$ cat src/rtl/channel_sum_tree.sv
// channel_sum_tree: pipelined masked sum of NUM_CH signed channels, rounded, shifted and range-checked.
// Define SUM_SAT_EN to clamp out-of-range results instead of wrapping.
module channel_sum_tree #(
    parameter int NUM_CH   = 8,
    parameter int IN_W     = 32,
    parameter int OUT_W    = 16,
    parameter int SHIFT    = 17,
    parameter int LINE_LEN = 1024
) (
    input  logic                     clk,
    input  logic                     rst,
    input  logic                     ce,
    input  logic [NUM_CH*IN_W-1:0]   din,
    input  logic [NUM_CH-1:0]        ch_mask,
    input  logic                     ovf_clr,
    output logic signed [OUT_W-1:0]  dout,
    output logic                     data_valid,
    output logic                     line_done,
    output logic                     ovf
);
    localparam int LOG   = $clog2(NUM_CH);
    localparam int SUM_W = IN_W + LOG;
    localparam int EW    = (SUM_W + 1 > OUT_W ? SUM_W + 1 : OUT_W) + 1;
    localparam int CW    = $clog2(LINE_LEN + 1);
    localparam logic signed [EW-1:0] RND = (SHIFT == 0) ? '0 : ({{(EW-1){1'b0}}, 1'b1} << (SHIFT == 0 ? 0 : SHIFT - 1));
    localparam logic signed [EW-1:0] HI  = {{(EW-OUT_W+1){1'b0}}, {(OUT_W-1){1'b1}}};
    localparam logic signed [EW-1:0] LO  = ~HI;
    // Heap-ordered tree: leaves at NUM_CH..2*NUM_CH-1, root at 1; every node is a register.
    logic signed [SUM_W-1:0] node_q [1:2*NUM_CH-1];
    logic [LOG:0] vld_q;
    logic signed [EW-1:0] ext, shf;
    logic oor, ovf_d;
    logic [OUT_W-1:0] res;
    logic [CW-1:0] cnt_q, cnt_d;
    logic last;
    logic signed [OUT_W-1:0] dout_q;
    logic dv_q, ld_q, ovf_q;
    always_ff @(posedge clk or posedge rst) begin
        if (rst) begin
            for (int i = 1; i < 2*NUM_CH; i++) node_q[i] <= '0;
            vld_q <= '0;
        end else begin
            vld_q <= {vld_q[LOG-1:0], ce};
            for (int c = 0; c < NUM_CH; c++)
                if (ce) node_q[NUM_CH+c] <= ch_mask[c] ? SUM_W'($signed(din[c*IN_W +: IN_W])) : '0;
            for (int i = 1; i < NUM_CH; i++) node_q[i] <= node_q[2*i] + node_q[2*i+1];
        end
    end
    always_comb begin
        ext  = node_q[1];
        shf  = (ext + RND) >>> SHIFT;
        oor  = (shf > HI) || (shf < LO);
`ifdef SUM_SAT_EN
        res  = oor ? (shf[EW-1] ? LO[OUT_W-1:0] : HI[OUT_W-1:0]) : shf[OUT_W-1:0];
`else
        res  = shf[OUT_W-1:0];
`endif
        last  = cnt_q == CW'(LINE_LEN - 1);
        cnt_d = vld_q[LOG] ? (last ? '0 : cnt_q + CW'(1)) : cnt_q;
        ovf_d = (vld_q[LOG] && oor) || (ovf_q && !ovf_clr);
    end
    always_ff @(posedge clk or posedge rst) begin
        if (rst) begin
            dout_q <= '0;
            dv_q   <= 1'b0;
            ld_q   <= 1'b0;
            ovf_q  <= 1'b0;
            cnt_q  <= '0;
        end else begin
            dout_q <= vld_q[LOG] ? res : dout_q;
            dv_q   <= vld_q[LOG];
            ld_q   <= vld_q[LOG] && last;
            ovf_q  <= ovf_d;
            cnt_q  <= cnt_d;
        end
    end
    assign dout       = dout_q;
    assign data_valid = dv_q;
    assign line_done  = ld_q;
    assign ovf        = ovf_q;
endmodule

$ cat config.mk
export PLATFORM = ihp-sg13g2
export DESIGN_NAME = channel_sum_tree
export DESIGN_NICKNAME = d
export VERILOG_FILES = /design/src/rtl/channel_sum_tree.sv
export SDC_FILE = /design/constraint.sdc
export NUM_CORES = 1
export LEC_CHECK = 0
export BUFFER_PORTS_ARGS = -buffer_cell sg13g2_buf_2
export CAP_MARGIN = 20
export CORE_ASPECT_RATIO = 0.5
export CORE_MARGIN = 22
export CORE_UTILIZATION = 60
export DETAILED_ROUTE_END_ITERATION = 10
export PLACE_DENSITY = 0.81
export SETUP_SLACK_MARGIN = 0.2
export SLEW_MARGIN = 20
export SYNTH_ARGS = -nofsm -noshare
export SYNTH_HDL_FRONTEND = slang
export SYNTH_SLANG_ARGS = --single-unit
$ cat constraint.sdc
create_clock -name clk -period 29.8 [get_ports clk]
set_input_delay 8.94 -clock clk [delete_from_list [all_inputs] [get_ports clk]]
set_output_delay 8.94 -clock clk [all_outputs]
set_load 0.05 [all_outputs]
$ cat ihp-sg13g2_excerpts/config.mk
# Some lines of ihp-sg13g2/config.mk
# A value set with ?= is a default, which the design's own settings replace.
export DONT_USE_CELLS += \
sg13g2_lgcp_1 \
sg13g2_sighold \
sg13g2_slgcp_1 \
sg13g2_dfrbp_2
export IO_PLACER_V ?= Metal2
export IO_PLACER_H ?= Metal3
export CORE_MARGIN ?= 17.5
export PLACE_DENSITY ?= 0.65
export MIN_ROUTING_LAYER    ?= Metal2
export MAX_ROUTING_LAYER    ?= Metal5
$ cat ihp-sg13g2_excerpts/tech.lef
# Some lines of ihp-sg13g2/lef/sg13g2_tech.lef
LAYER Metal1
  TYPE ROUTING ;
  DIRECTION HORIZONTAL ;
  PITCH 0.42 ;
  WIDTH 0.16 ;
END Metal1
LAYER Metal2
  TYPE ROUTING ;
  DIRECTION VERTICAL ;
  PITCH 0.48 ;
  WIDTH 0.20 ;
END Metal2
LAYER Metal3
  TYPE ROUTING ;
  DIRECTION HORIZONTAL ;
  PITCH 0.42 ;
  WIDTH 0.20 ;
END Metal3
LAYER Metal4
  TYPE ROUTING ;
  DIRECTION VERTICAL ;
  PITCH 0.48 ;
  WIDTH 0.20 ;
END Metal4
LAYER Metal5
  TYPE ROUTING ;
  DIRECTION HORIZONTAL ;
  PITCH 0.42 ;
  WIDTH 0.20 ;
END Metal5
# Some lines of ihp-sg13g2/lef/sg13g2_stdcell.lef
SITE CoreSite
  CLASS CORE ;
  SIZE 0.48 BY 3.78 ;
END CoreSite
$ cat ihp-sg13g2_excerpts/setRC.tcl
# Some lines of ihp-sg13g2/setRC.tcl
# kohm/um and pF/um, for estimates until the routed wires are extracted.
set_layer_rc -layer Metal2 -resistance 2.53519E-03 -capacitance 1.69121E-04
set_layer_rc -layer Metal3 -resistance 1.54329E-03 -capacitance 1.82832E-04
set_layer_rc -layer Metal4 -resistance 6.31424E-04 -capacitance 1.66454E-04
set_layer_rc -layer Metal5 -resistance 6.84051E-04 -capacitance 8.57431E-05
set_wire_rc -signal -resistance 2.07259E-03 -capacitance 1.73072E-04
set_wire_rc -clock -resistance 2.48603E-03 -capacitance 1.44812E-04
$ cat ihp-sg13g2_excerpts/cells.lib
/* Parts of the Liberty data used for synthesis and timing (excerpt, values as in the source).
   Cells: for some kinds of gate, the type with the most total area after synthesis of run 1. It
   also covers part of the worst setup path after synthesis of run 1. Some of that path's arcs have
   their delay table, with only the index points near the path's slews and loads. Of an arc's
   conditions, only those that set its delay on the path are kept. Everything else is left out. */
/* ihp-sg13g2/lib/sg13g2_stdcell_typ_1p20V_25C.lib */
library (sg13g2_stdcell_typ_1p20V_25C) {
  delay_model : table_lookup;
  capacitive_load_unit (1,pf);
  leakage_power_unit : "1pW";
  time_unit : "1ns";
  voltage_unit : "1V";
  input_threshold_pct_fall : 50;
  input_threshold_pct_rise : 50;
  nom_temperature : 25;
  nom_voltage : 1.2;
  output_threshold_pct_fall : 50;
  output_threshold_pct_rise : 50;
  slew_lower_threshold_pct_fall : 20;
  slew_lower_threshold_pct_rise : 20;
  slew_upper_threshold_pct_fall : 80;
  slew_upper_threshold_pct_rise : 80;
  operating_conditions (sg13g2_stdcell_typ_1p20V_25C) {
    process : 1;
    temperature : 25;
    voltage : 1.2;
  }
  lu_table_template (TIMING_DELAY_7x7ds1) {
    variable_1 : input_net_transition;
    variable_2 : total_output_net_capacitance;
  }
  cell (sg13g2_a22oi_1) {
    area : 10.8486;
    cell_leakage_power : 138.865;
    pin (Y) {
      direction : "output";
      function : "!((A1*A2)+(B1*B2))";
      timing () {
        related_pin : "B2";
        timing_sense : negative_unate;
        timing_type : combinational;
        when : "(A1 * !A2)";
        cell_fall (TIMING_DELAY_7x7ds1) {
          index_1 ("0.0186, 0.0966, 0.174");
          index_2 ("0.001, 0.0234");
          values ( \
            "0.0346027, 0.128508", \
            "0.0598503, 0.170419", \
            "0.0741788, 0.206527" \
          );
        }
      }
    }
    pin (A1) {
      direction : "input";
      capacitance : 0.00310361;
      rise_capacitance : 0.00308057;
      fall_capacitance : 0.00312665;
    }
    pin (A2) {
      direction : "input";
      capacitance : 0.00309569;
      rise_capacitance : 0.00314706;
      fall_capacitance : 0.00304433;
    }
    pin (B1) {
      direction : "input";
      capacitance : 0.00303787;
      rise_capacitance : 0.00317505;
      fall_capacitance : 0.0029007;
    }
    pin (B2) {
      direction : "input";
      capacitance : 0.00301539;
      rise_capacitance : 0.00307879;
      fall_capacitance : 0.002952;
    }
  }
  cell (sg13g2_and2_1) {
    area : 9.072;
    pin (X) {
      direction : "output";
      function : "(A*B)";
      timing () {
        related_pin : "A";
        timing_sense : positive_unate;
        timing_type : combinational;
        cell_rise (TIMING_DELAY_7x7ds1) {
          index_1 ("0.0186, 0.0966, 0.174");
          index_2 ("0.001, 0.0234");
          values ( \
            "0.0662975, 0.135082", \
            "0.0984872, 0.168245", \
            "0.119611, 0.190195" \
          );
        }
      }
    }
    pin (A) {
      direction : "input";
      capacitance : 0.00254256;
      rise_capacitance : 0.00254437;
      fall_capacitance : 0.00254074;
    }
    pin (B) {
      direction : "input";
      capacitance : 0.00253612;
      rise_capacitance : 0.0025895;
      fall_capacitance : 0.00248274;
    }
  }
  cell (sg13g2_buf_1) {
    area : 7.2576;
    cell_leakage_power : 110.317;
    pin (X) {
      direction : "output";
      function : "A";
      timing () {
        related_pin : "A";
        timing_sense : positive_unate;
        timing_type : combinational;
        cell_rise (TIMING_DELAY_7x7ds1) {
          index_1 ("0.0186, 0.0966");
          index_2 ("0.001, 0.0234, 0.039, 0.0648");
          values ( \
            "0.0497009, 0.115315, 0.158891, 0.230819", \
            "0.0829743, 0.149228, 0.192875, 0.26469" \
          );
        }
      }
    }
    pin (A) {
      direction : "input";
      capacitance : 0.00226339;
      rise_capacitance : 0.00229273;
      fall_capacitance : 0.00223405;
    }
  }
  cell (sg13g2_dfrbpq_1) {
    area : 48.9888;
    cell_leakage_power : 510.516;
    pin (Q) {
      direction : "output";
      function : "IQ";
    }
    pin (CLK) {
      direction : "input";
      capacitance : 0.00276968;
      rise_capacitance : 0.00296935;
      fall_capacitance : 0.00253673;
    }
    pin (D) {
      direction : "input";
      capacitance : 0.00141962;
      rise_capacitance : 0.00140953;
      fall_capacitance : 0.00142972;
    }
    pin (RESET_B) {
      direction : "input";
      capacitance : 0.00508666;
      rise_capacitance : 0.00509659;
      fall_capacitance : 0.00507838;
    }
    ff (IQ,IQN) {
      clear : "RESET_B'";
      clocked_on : "CLK";
      next_state : "D";
    }
  }
  cell (sg13g2_inv_1) {
    area : 5.4432;
    cell_leakage_power : 63.0032;
    pin (Y) {
      direction : "output";
      function : "!(A)";
      timing () {
        related_pin : "A";
        timing_sense : negative_unate;
        timing_type : combinational;
        cell_rise (TIMING_DELAY_7x7ds1) {
          index_1 ("0.0186, 0.0966, 0.174");
          index_2 ("0.001, 0.0234, 0.039");
          values ( \
            "0.0205647, 0.0848969, 0.128137", \
            "0.0398334, 0.127379, 0.172342", \
            "0.0494593, 0.16103, 0.211237" \
          );
        }
      }
    }
    pin (A) {
      direction : "input";
      capacitance : 0.00286745;
      rise_capacitance : 0.0029192;
      fall_capacitance : 0.00281571;
    }
  }
  cell (sg13g2_xnor2_1) {
    area : 14.5152;
    cell_leakage_power : 194.767;
    pin (Y) {
      direction : "output";
      function : "!(A^B)";
    }
    pin (A) {
      direction : "input";
      capacitance : 0.00562179;
      rise_capacitance : 0.00565498;
      fall_capacitance : 0.0055886;
    }
    pin (B) {
      direction : "input";
      capacitance : 0.00508831;
      rise_capacitance : 0.00510961;
      fall_capacitance : 0.00506701;
    }
  }
}
# Yosys cells after proc, flatten, opt, wreduce, memory -nomap -nowiden
# Cells that the tools add are included.
dict set report totals {
  elab_cells 48
  output_inout_bits 19
  reg_bits 559
}
dict set report classes {
  magnitude_cmp 2
  n_eq_ne 1
  n_mux 9
  n_addsub 9
  n_reduce_logical 6
}
# op count
set op_table {}
lappend op_table {{two-way mux 35 bit} 8}
lappend op_table {{adder 35 bit} 7}
lappend op_table {{adder 35 x 18 -> 36 bit (second input constant)} 1}
lappend op_table {{greater-than comparator 19 x 16 -> 1 bit (second input constant)} 1}
lappend op_table {{< comparator 19 x 16 -> 1 bit (second input constant)} 1}
lappend op_table {{adder 11 x 1 -> 11 bit (second input constant)} 1}
lappend op_table {{equality test 11 x 10 -> 1 bit (second input constant)} 1}
lappend op_table {{two-way mux 11 bit} 1}
lappend op_table {{logical AND 1 bit} 3}
lappend op_table {{logical OR 1 bit} 2}
lappend op_table {{logical NOT 1 bit} 1}

# Logic depth before layout (Yosys ltp)
# Gate-level depths: netlist of run 1.
dict set report logic_depth {
  ltp_word 5
  ltp_mapped 19
  ltp_nobuf 14
}

# Worst setup path before layout of run 1
# No wires, ideal clock.
dict set report synth_path {
  kind {input-to-reg}
  start {input port ce}
  end {register node_q[140] (netlist bit)}
  arrival_ps 9634
  path_buffers 4
  path_slack_ps 20049
  path_stages 7
  required_ps 29683
  path_cell_list {buf_1 -> buf_1 -> and2_1 -> buf_1 -> buf_1 -> a22oi_1 -> inv_1}
}
# item line_no
set synth_lines {}
lappend synth_lines {{start, declared} 12} ;# input logic ce,
lappend synth_lines {{end signal, assigned by index} 45} ;# if (ce) node_q[NUM_CH+c] <= ch_mask[c] ? SUM_W'($signed(din[c*IN_W +: IN_W])) : '0;
lappend synth_lines {{end, declared} 29} ;# logic signed [SUM_W-1:0] node_q [1:2*NUM_CH-1];

# Use of the excerpt's cells after synthesis of run 1
# lib_cell count total_area_um2
set synth_cell_usage {}
lappend synth_cell_usage {dfrbpq_1 511 25033.3}
lappend synth_cell_usage {xnor2_1 312 4528.7}
lappend synth_cell_usage {a22oi_1 294 3189.5}
lappend synth_cell_usage {buf_1 356 2583.7}
lappend synth_cell_usage {inv_1 356 1937.8}
lappend synth_cell_usage {and2_1 50 453.6}
lappend synth_cell_usage {{types not in the excerpt (31)} 1299 12873.2}
lappend synth_cell_usage {total 3178 50599.8}

# Worst setup path after synthesis of run 1, arc by arc
# No wires, ideal clock.
dict set report synth_path_start {
  kind {input-to-reg}
  input_arrival_ns 8.9400
}
# lib_cell arc edge_in_out input_transition_ns load_cap_pF cell_delay_ns
set synth_arcs {}
lappend synth_arcs {buf_1 A->X rise->rise 0.0000 0.0179 0.0912}
lappend synth_arcs {buf_1 A->X rise->rise 0.0817 0.0274 0.1540}
lappend synth_arcs {and2_1 A->X rise->rise 0.1201 0.0023 0.1090}
lappend synth_arcs {buf_1 A->X rise->rise 0.0272 0.0100 0.0796}
lappend synth_arcs {buf_1 A->X rise->rise 0.0506 0.0308 0.1499}
lappend synth_arcs {a22oi_1 B2->Y rise->fall 0.1336 0.0028 0.0765}
lappend synth_arcs {inv_1 A->Y fall->rise 0.0658 0.0014 0.0337}
dict set report synth_capture {
  arrival_ns 9.6339
  required_ns 29.6830
  path_slack_ns 20.0491
}

==> flow_summary_export.csv, run 1 <==
group,metric,value,unit
status,outcome,"complete, but fails checks",
status,violations,"fanout limit",
clocking,path_clk_slew,20,ps
yosys,syn-num-nets,3446,
global_route,grt_pass1_wl,142000,µm
floorplanning,nWellTaps,0,
global_route,first_global_vias,20600,
clocking,cts_buffers,81,
placement,dp_hpwl,71500,µm
sta,drv_fanout,1,
clocking,root_buffer,"buf_16",
layout,nets,3572,
floorplanning,die_h,249,µm
setup_path,crit_path_max_fanout,8,
sta,final_max_slew_viol_count,0,
clocking,cts_resized,0,
pwr,leakage,2190,nW
global_route,track_usage,0.103,
yosys,synth_most_common_cell,"dfrbpq_1",
run,maxCapViolCount,0,
worst_hold_path,hold_path_class,"reg2reg",
pwr,p_int,1.68,mW
floorplanning,dieArea,113000,µm²
sta,period_share,0.361,
yosys,synth_flop_cell,"dfrbpq_1",
yosys,synth_top_area_frac,0.495,
sta,fmax,0.0930,GHz
setup_path,required,29930,ps
layout,drive_gt1_frac,0.114,
routing,initialDrtViolationCount,1255,
floorplanning,num_rows,54,
clocking,clock_latency,320,ps
clocking,cts_buffer_depth,3,
global_route,grt_max_degree,17,
setup_path,crit_path_end_kind,"async pin",
yosys,postSynthAreaPerCell,15.9,µm²
routing,vias,21100,
routing,ant_nets,0,
sta,period_minus_slack,10750,ps
yosys,ys.warnings.count,1,
pwr,total_power,2.18,mW
pwr,power_frac_clock,0.274,
clocking,cts_sinks,511,
sta,hold_viol_final,0,
sta,max_slew_margin,0.798,
clocking,htree_num_levels,4,
clocking,cts_tree,"done",
yosys,synth_common_cells,"511 x dfrbpq_1, 356 x buf_1, 356 x inv_1",
setup_path,start_kind,"primary input",
pwr,power_frac_comb,0.171,
pwr,ir_drop,1.16,mV
yosys,netlist_area,50600,µm²
routing,drc,0,
floorplanning,io_pins,287,
clocking,postCtsSetupBuffers,0,
yosys,yosys.area.top_type,"dfrbpq_1",
sta,setup_violations,0,
floorplanning,core_area,83800,µm²
setup_path,crit_type,"in2async",
pwr,p_sw,0.496,mW
floorplanning,die_w,455,µm
placement,portBuffers,286,
sta,skew,11.5,ps
floorplanning,start_util,0.604,
placement,place_congestion,0.515,
routing,wirelength,92500,µm
yosys,ys_seq_elements,511,
routing,wire_per_inst,28.0,µm
yosys,syn_inst,3178,
pwr,seq_power_share,0.555,
routing,first_pass_iters,5,
setup_path,cp.arrival,10880,ps
sta,totalNegativeSetupSlack,0,ps
sta,worst_pin_slew,505,ps
pwr,power_density,39.8,nW/µm²
routing,viasPerCell,6.39,
clocking,holdBufCountCts,0,
global_route,globalRoute.totalOverflow,0,
yosys,synth-seq-area-share,0.495,
yosys,netlist-cell-type-count,37,
pwr,switching_share,0.228,
yosys,synth_area_leaders,"dfrbpq_1 49%, xnor2_1 9.0%, a22oi_1 6.3%",
layout,syn2layout_area_growth,8.12,%
sta,rsz0062_at_grt,"false",
global_route,antenna_found_initial,2,
==> worst paths after layout <==
path | endpoint | from | slack (ps) | cells after the start
min in group asynchronous | node_q[146]$_DFFE_PP0P_ | rst | 8950 | 2
min | vld_q[1]$_DFF_PP0_ | vld_q[0]$_DFF_PP0_ | 190 | 0
max reg2reg | node_q[489]$_DFF_PP0_ | node_q[385]$_DFF_PP0_ | 26590 | 14
min reg2reg | vld_q[1]$_DFF_PP0_ | vld_q[0]$_DFF_PP0_ | 190 | 0
max | node_q[131]$_DFFE_PP0P_ | rst | 19050 | 10
max in group clk | node_q[142]$_DFFE_PP0P_ | ce | 19240 | 11
==> state kept, by name (all words and copies together), names as in the netlist <==
signal / cells
node_q: 458
ext: 19
dout: 16
cnt_q: 11
vld_q: 4
data_valid: 1
line_done: 1
ovf: 1
==> layer usage <==
metal | GRT usage | wire length, µm | vias up
Metal3 | 0.160 | 39800 | 582
Metal2 | 0.259 | 49100 | 9586
Metal1 | - | - | 11000
Metal5 | 0 | 54 | -
Metal4 | 0.00341 | 3530 | 6
==> layout make-up <==
cell class	count	area, µm²
Antenna cell	2	10.9
Clock buffer	81	3670
Clock inverter	1	5.44
Fill cell	3919	29100
Inverter	357	1950
Multi-Input combinational cell	1904	20300
Sequential cell	511	25000
Timing Repair Buffer	449	3780
==> kinds of logic after synthesis <==
logic type      synth area share
buf+inv                    0.105
simple gates               0.121
compound gates             0.150
flops                      0.495
xor+xnor                   0.129
mux                     0.000359
==> per-stage QoR <==
step	hold WS [ps]	cell area, µm²	setup slack (ps)	util	cells
after floorplan	184	50600	12070	-	3178
after global placement	185	51000	18790	0.609	3221
after detailed placement	189	51000	18710	0.609	3221
after CTS	196	54700	19070	0.653	3303
after global routing	197	54700	18870	0.653	3305
final	193	54700	19050	0.653	3305
==> cell usage in the layout (no fill, tap or decap), types with 3 or more instances in the layout <==
| master | synthesis | final |
|---|---|---|
| nor2b_1 | 33 | 33 |
| or3_1 | 13 | 13 |
| o21ai_1 | 186 | 186 |
| nor2_1 | 226 | 226 |
| or2_1 | 41 | 41 |
| nand3b_1 | 8 | 8 |
| and3_1 | 10 | 10 |
| and2_1 | 50 | 50 |
| a21oi_1 | 137 | 137 |
| dfrbpq_1 | 511 | 511 |
| inv_1 | 356 | 357 |
| nand2b_1 | 23 | 23 |
| xnor2_1 | 312 | 312 |
| a21oi_2 | 3 | 3 |
| a21o_1 | 65 | 65 |
| xor2_1 | 137 | 137 |
| and4_1 | 3 | 3 |
| buf_2 | 25 | 286 |
| nand4_1 | 15 | 15 |
| nor4_1 | 19 | 19 |
| buf_16 | 1 | 81 |
| a221oi_1 | 41 | 41 |
| nand2_1 | 163 | 163 |
| or4_1 | 3 | 3 |
| buf_1 | 356 | 163 |
| nand3_1 | 56 | 56 |
| nor3_1 | 58 | 58 |
| a22oi_1 | 294 | 294 |
==> critical path, cell delays in order <==
cell and delay, ps:
buf_2 60, inv_1 120, buf_1 190, buf_1 220, buf_1 210, buf_1 210
buf_1 220, buf_1 240, buf_1 220, buf_1 250
==> power groups by stage <==
stage	clock network, mW	logic, mW	registers [mW]
floorplan	0	0.330	1.20
global placement	0	0.357	1.21
detailed placement	0	0.367	1.21
CTS	0.600	0.373	1.21
global route	0.625	0.413	1.22
finish	0.597	0.373	1.21
(Power assumes the default switching activity.)
==> inputs of run 2 (changes only) <==
- ABC_AREA: default -> 1
- CORE_UTILIZATION: 60 -> 59
- PLACE_DENSITY: 0.81 -> 0.8
- clock period: 29.8 -> 10.8 ns (I/O delays scaled with it)
==> flow_summary_export.csv, run 2 <==
group,metric,value,unit
floorplanning,die_w,451,µm
yosys,synth_most_common_cell,"nand2_1",
yosys,netlist-cell-type-count,30,
worst_hold_path,min_to,"vld_q[3]$_DFF_PP0_",
global_route,globalRoute.totalOverflow,0,
clocking,holdBufCountCts,0,
layout,syn2layout_area_growth,14.0,%
yosys,synth-seq-area-share,0.514,
routing,metal4_length,3000,µm
routing,first_pass_iters,4,
yosys,synth_comb_area_leader,"simple AND/OR/NAND/NOR gates",
clocking,postCtsSetupBuffers,0,
setup_path,cp.arrival,4980,ps
layout,nFillCells,3880,
clocking,cts_sinks,511,
layout,drive_gt1_frac,0.142,
setup_path,rr_startpoint,"node_q[245]$_DFFE_PP0P_",
sta,period_minus_slack,4850,ps
setup_path,ff2ff_setup_slack,8070,ps
sta,period_share,0.449,
clocking,cts_resized,0,
yosys,netlist_area,48700,µm²
setup_path,r2r_end,"node_q[418]$_DFF_PP0_",
layout,multi_input_area,20000,µm²
clocking,clock_latency,320,ps
yosys,synth_top_area_frac,0.514,
clocking,path_clk_slew,20,ps
yosys,muxShareOfSynthArea,0,
pwr,ir_drop,2.22,mV
worst_hold_path,min-delay-start,"vld_q[2]$_DFF_PP0_",
floorplanning,start_util,0.599,
run,maxCapViolCount,0,
routing,initialDrtViolationCount,978,
setup_path,crit_path_max_fanout,8,
placement,dp_hpwl,73300,µm
routing,viasPerCell,5.65,
worst_hold_path,whs_path_depth,0,
floorplanning,die_h,247,µm
routing,ant_nets,0,
placement,place_congestion,0.503,
floorplanning,nWellTaps,0,
layout,fin_area,55500,µm²
global_route,track_usage,0.105,
yosys,synth_common_cells,"818 x nand2_1, 549 x inv_1, 511 x dfrbpq_1",
sta,fin_hold_ws,191,ps
global_route,grt_pass1_wl,141000,µm
pwr,power_frac_comb,0.174,
yosys,syn_inst,3389,
layout,final_common_cell,"nand2_1",
clocking,cts_buffer_depth,3,
pwr,p_int,4.56,mW
pwr,leakage,1980,nW
pwr,power_frac_clock,0.280,
yosys,synth-compound-area-share,0.0868,
pwr,seq_power_share,0.546,
clocking,root_buffer,"buf_16",
yosys,postSynthAreaPerCell,14.4,µm²
floorplanning,core_area,81400,µm²
pwr,power_density,106,nW/µm²
layout,largest_reg_flops,458,
routing,metal2_length,48800,µm
setup_path,start_kind,"primary input",
yosys,synth_area_leaders,"dfrbpq_1 51%, nand2_1 12%, inv_1 6.1%",
routing,wire_per_inst,23.7,µm
setup_path,crit_path_end_kind,"async pin",
placement,pre_cts_ws,5600,ps
yosys,syn-num-nets,3657,
global_route,antenna_found_initial,1,
sta,totalNegativeSetupSlack,0,ps
routing,drc,0,
routing,vias,21600,
pwr,p_sw,1.31,mW
setup_path,reg2regPathDepth,31,
status,violations,"fanout limit",
global_route,grt_max_degree,17,
status,outcome,"complete, but fails checks",
pwr,switching_share,0.223,
sta,worst_pin_slew,346,ps
clocking,htree_num_levels,4,
placement,place_area,51900,µm²
floorplanning,dieArea,111000,µm²
layout,top_register,"node_q",
yosys,yosys.area_share.simple,0.251,
yosys,ys_seq_elements,511,
placement,portBuffers,286,
layout,seq_area,25000,µm²
global_route,first_global_vias,21600,
sta,hold_viol_final,0,
clocking,cts_tree,"done",
yosys,synth-xor-area-share,0.0721,
sta,fmax,0.206,GHz
routing,wirelength,90700,µm
layout,nets,4101,
layout,postLayoutCoreUtil,0.683,
yosys,synth_flop_cell,"dfrbpq_1",
setup_path,required,10930,ps
yosys,yosys.area.top_type,"dfrbpq_1",
layout,n_antenna_cell,0,
layout,layout_common_cells,"818 x nand2_1, 549 x inv_1, 511 x dfrbpq_1",
routing,route.metal3.wl,38900,µm
yosys,ys.warnings.count,1,
floorplanning,io_pins,287,
sta,layout_setup_ws,5950,ps
sta,drv_fanout,1,
clocking,cts_buffers,81,
setup_path,crit_type,"in2async",
sta,final_max_slew_viol_count,0,
sta,skew,9.52,ps
floorplanning,num_rows,53,
sta,max_slew_margin,0.862,
worst_hold_path,hold_path_class,"reg2reg",
sta,setup_violations,0,
sta,rsz0062_at_grt,"false",
## run 2: cell types whose count changed after synthesis, sizes merged, moves of 34 or more
cell / before / now
nand2: 163 / 940
buf: 406 / 91
a22oi: 294 / 2
inv: 357 / 557
xnor2: 312 / 143
o21ai: 186 / 329
nand3: 56 / 140
a21o: 65 / 2
nor3: 60 / 8
and2: 50 / 4
nor2: 228 / 266
xor2: 137 / 99
a221oi: 41 / 4
or2: 42 / 76
## run 2: worst max-delay path by stage
stage | end | slack (ps) | from
finish | node_q[24]$_DFFE_PP0P_ | 5950 | rst
global route | node_q[24]$_DFFE_PP0P_ | 5810 | rst
CTS | node_q[24]$_DFFE_PP0P_ | 5950 | rst
detailed placement | node_q[100]$_DFFE_PP0P_ | 5600 | rst
global placement | node_q[100]$_DFFE_PP0P_ | 5680 | rst
floorplan | cnt_q[0]$_DFFE_PP0P_ | 3040 | rst
## run 2: critical path, cell delays in order
cell   delay, ps
buf_2         60
inv_2         90
buf_1        200
buf_1        210
buf_1        220
buf_1        230
buf_1        230
buf_1        240
buf_1        250
## run 2: layout make-up
cell class              count  area share
flip-flops and latches    511       0.451
multi-input cells        2230       0.360
repair buffers            452      0.0684
clock buffers              81      0.0661
inverters                 557      0.0549
clock inverters             1   0.0000980
## run 2: power groups by stage
| stage | registers (mW) | logic, mW | clock network, mW |
|---|---|---|---|
| detailed placement | 3.23 | 1.00 | 0 |
| global placement | 3.22 | 0.981 | 0 |
| floorplan | 3.24 | 0.749 | 0 |
| finish | 3.21 | 1.02 | 1.64 |
| global route | 3.24 | 1.15 | 1.72 |
| CTS | 3.21 | 1.02 | 1.65 |
## run 2: kinds of logic after synthesis
| kind of cell | count (synthesis) |
|---|---|
| AND/OR/NAND/NOR | 1526 |
| buffers and inverters | 648 |
| flip-flops | 511 |
| AO/OA/AOI/OAI | 462 |
| XOR/XNOR | 242 |
## run 2: metrics by stage
step / cells / power [mW]
after floorplan: 3389 / 3.99
after global routing: 3832 / 6.11
after global placement: 3750 / 4.20
after CTS: 3832 / 5.88
final: 3832 / 5.87
after detailed placement: 3750 / 4.23
## run 2: per-layer routing
metal,vias to the layer above,track usage,share of wire
Metal3,452,0.167,0.43
Metal5,-,0,0.000077
Metal1,11600,-,-
Metal4,2,0.00117,0.033
Metal2,9554,0.261,0.54
==> inputs of run 3 (changes only) <==
- clock period: 10.8 -> 4.5 ns (I/O delays scaled with it)
==> flow_summary_export.csv, run 3 (synthesized netlist as in run 2, its figures left out) <==
group,metric,value,unit
status,outcome,"complete, but fails checks",
status,violations,"fanout limit",
placement,place_area,51900,µm²
worst_hold_path,whs_path_depth,0,
floorplanning,die_h,247,µm
layout,layout_common_cells,"818 x nand2_1, 549 x inv_1, 511 x dfrbpq_1",
clocking,cts_buffers,81,
floorplanning,start_util,0.599,
routing,drc,0,
worst_hold_path,min-delay-start,"vld_q[1]$_DFF_PP0_",
routing,wirelength,92400,µm
setup_path,required,4690,ps
worst_hold_path,hold_path_class,"reg2reg",
placement,place_congestion,0.510,
clocking,clock_latency,320,ps
layout,top_register,"node_q",
routing,viasPerCell,5.67,
setup_path,rr_startpoint,"node_q[210]$_DFFE_PP0P_",
layout,nFillCells,3926,
placement,portBuffers,286,
layout,drive_gt1_frac,0.144,
clocking,cts_resized,0,
clocking,cts_sinks,511,
global_route,first_global_vias,21700,
worst_hold_path,min_to,"vld_q[2]$_DFF_PP0_",
layout,syn2layout_area_growth,14.1,%
clocking,holdBufCountCts,0,
run,maxCapViolCount,0,
sta,fmax,0.374,GHz
sta,period_minus_slack,2670,ps
layout,final_common_cell,"nand2_1",
floorplanning,nWellTaps,0,
floorplanning,dieArea,111000,µm²
pwr,total_power,14.1,mW
setup_path,reg2regPathDepth,30,
setup_path,ff2ff_setup_slack,1830,ps
pwr,leakage,1970,nW
setup_path,cp_slowest_cell,"dfrbpq_1",
clocking,path_clk_slew,20,ps
pwr,ir_drop,13.4,mV
setup_path,cp.arrival,2860,ps
global_route,grt_pass1_wl,143000,µm
global_route,grt_max_degree,17,
clocking,htree_num_levels,4,
pwr,power_density,254,nW/µm²
floorplanning,num_rows,53,
floorplanning,core_area,81400,µm²
sta,worst_pin_slew,397,ps
sta,skew,11.0,ps
setup_path,worst-path-buf-inv,0,
global_route,antenna_found_initial,0,
layout,n_antenna_cell,0,
layout,fin_area,55600,µm²
placement,dp_hpwl,74600,µm
sta,max_slew_margin,0.842,
global_route,globalRoute.totalOverflow,0,
routing,vias,21800,
setup_path,start_kind,"flip-flop",
floorplanning,io_pins,287,
setup_path,crit_type,"reg2reg",
setup_path,crit_family,"simple AND/OR/NAND/NOR gates",
routing,initialDrtViolationCount,1243,
sta,totalNegativeSetupSlack,0,ps
clocking,cts_buffer_depth,3,
setup_path,crit_path_end_kind,"flip-flop",
setup_path,r2r_end,"node_q[416]$_DFF_PP0_",
global_route,track_usage,0.106,
clocking,cts_tree,"done",
sta,final_max_slew_viol_count,0,
routing,first_pass_iters,5,
layout,nets,4105,
routing,metal4_length,3600,µm
sta,period_share,0.593,
setup_path,crit_path_max_fanout,4,
setup_path,timing.critical_path.mode_cell,"nand2_2",
routing,ant_nets,0,
sta,drv_fanout,1,
layout,largest_reg_flops,458,
setup_path,critPathMaxStageDelay,210,ps
sta,rsz0062_at_grt,"false",
routing,wire_per_inst,24.1,µm
clocking,postCtsSetupBuffers,0,
floorplanning,die_w,451,µm
sta,setup_violations,0,
sta,hold_viol_final,0,
clocking,root_buffer,"buf_16",
routing,route.metal3.wl,39000,µm
routing,metal2_length,49800,µm
## run 3: area by class of cell
type,instances,area [µm²],area share
sequential,511,25000,0.450
inverter,557,3050,0.0549
clock inverter,1,5.44,0.0000979
multi-input combinational,2230,20000,0.360
timing repair buffer,456,3850,0.0692
clock buffer,81,3670,0.0661
## run 3: report_power, final
group / internal (mW) / switching [mW] / total [mW]
Clock: 2.61 / 1.33 / 3.95
Combinational: 1.00 / 1.45 / 2.45
Sequential: 7.33 / 0.375 / 7.71
Total: 10.9 / 3.15 / 14.1
## run 3: worst max-delay path by stage
stage / from / endpoint / slack [ps] / cells past startpoint
6_report: node_q[210]$_DFFE_PP0P_ / node_q[416]$_DFF_PP0_ / 1830 / 30
5_1_grt: node_q[210]$_DFFE_PP0P_ / node_q[416]$_DFF_PP0_ / 1550 / 30
4_1_cts: node_q[210]$_DFFE_PP0P_ / node_q[416]$_DFF_PP0_ / 1830 / 30
3_5_place_dp: ce / node_q[82]$_DFFE_PP0P_ / 1600 / 9
3_3_place_gp: ce / node_q[111]$_DFFE_PP0P_ / 1650 / 9
2_1_floorplan: rst / cnt_q[0]$_DFFE_PP0P_ / 750 / 1
## run 3: through the flow
step                utilization  setup WS, ps  std cells  hold WS (ps)
finish                    0.683          1830       3836           192
floorplan                     -           750       3389           184
CTS                       0.683          1830       3836           177
global placement          0.638          1650       3754           189
global route              0.683          1550       3836           192
detailed placement        0.638          1600       3754           188
## run 3: routing by layer
layer,vias up,part of all wire,track usage
Metal4,2,0.039,0.00294
Metal5,-,0.00043,0
Metal3,551,0.42,0.165
Metal2,9561,0.54,0.268
Metal1,11700,-,-
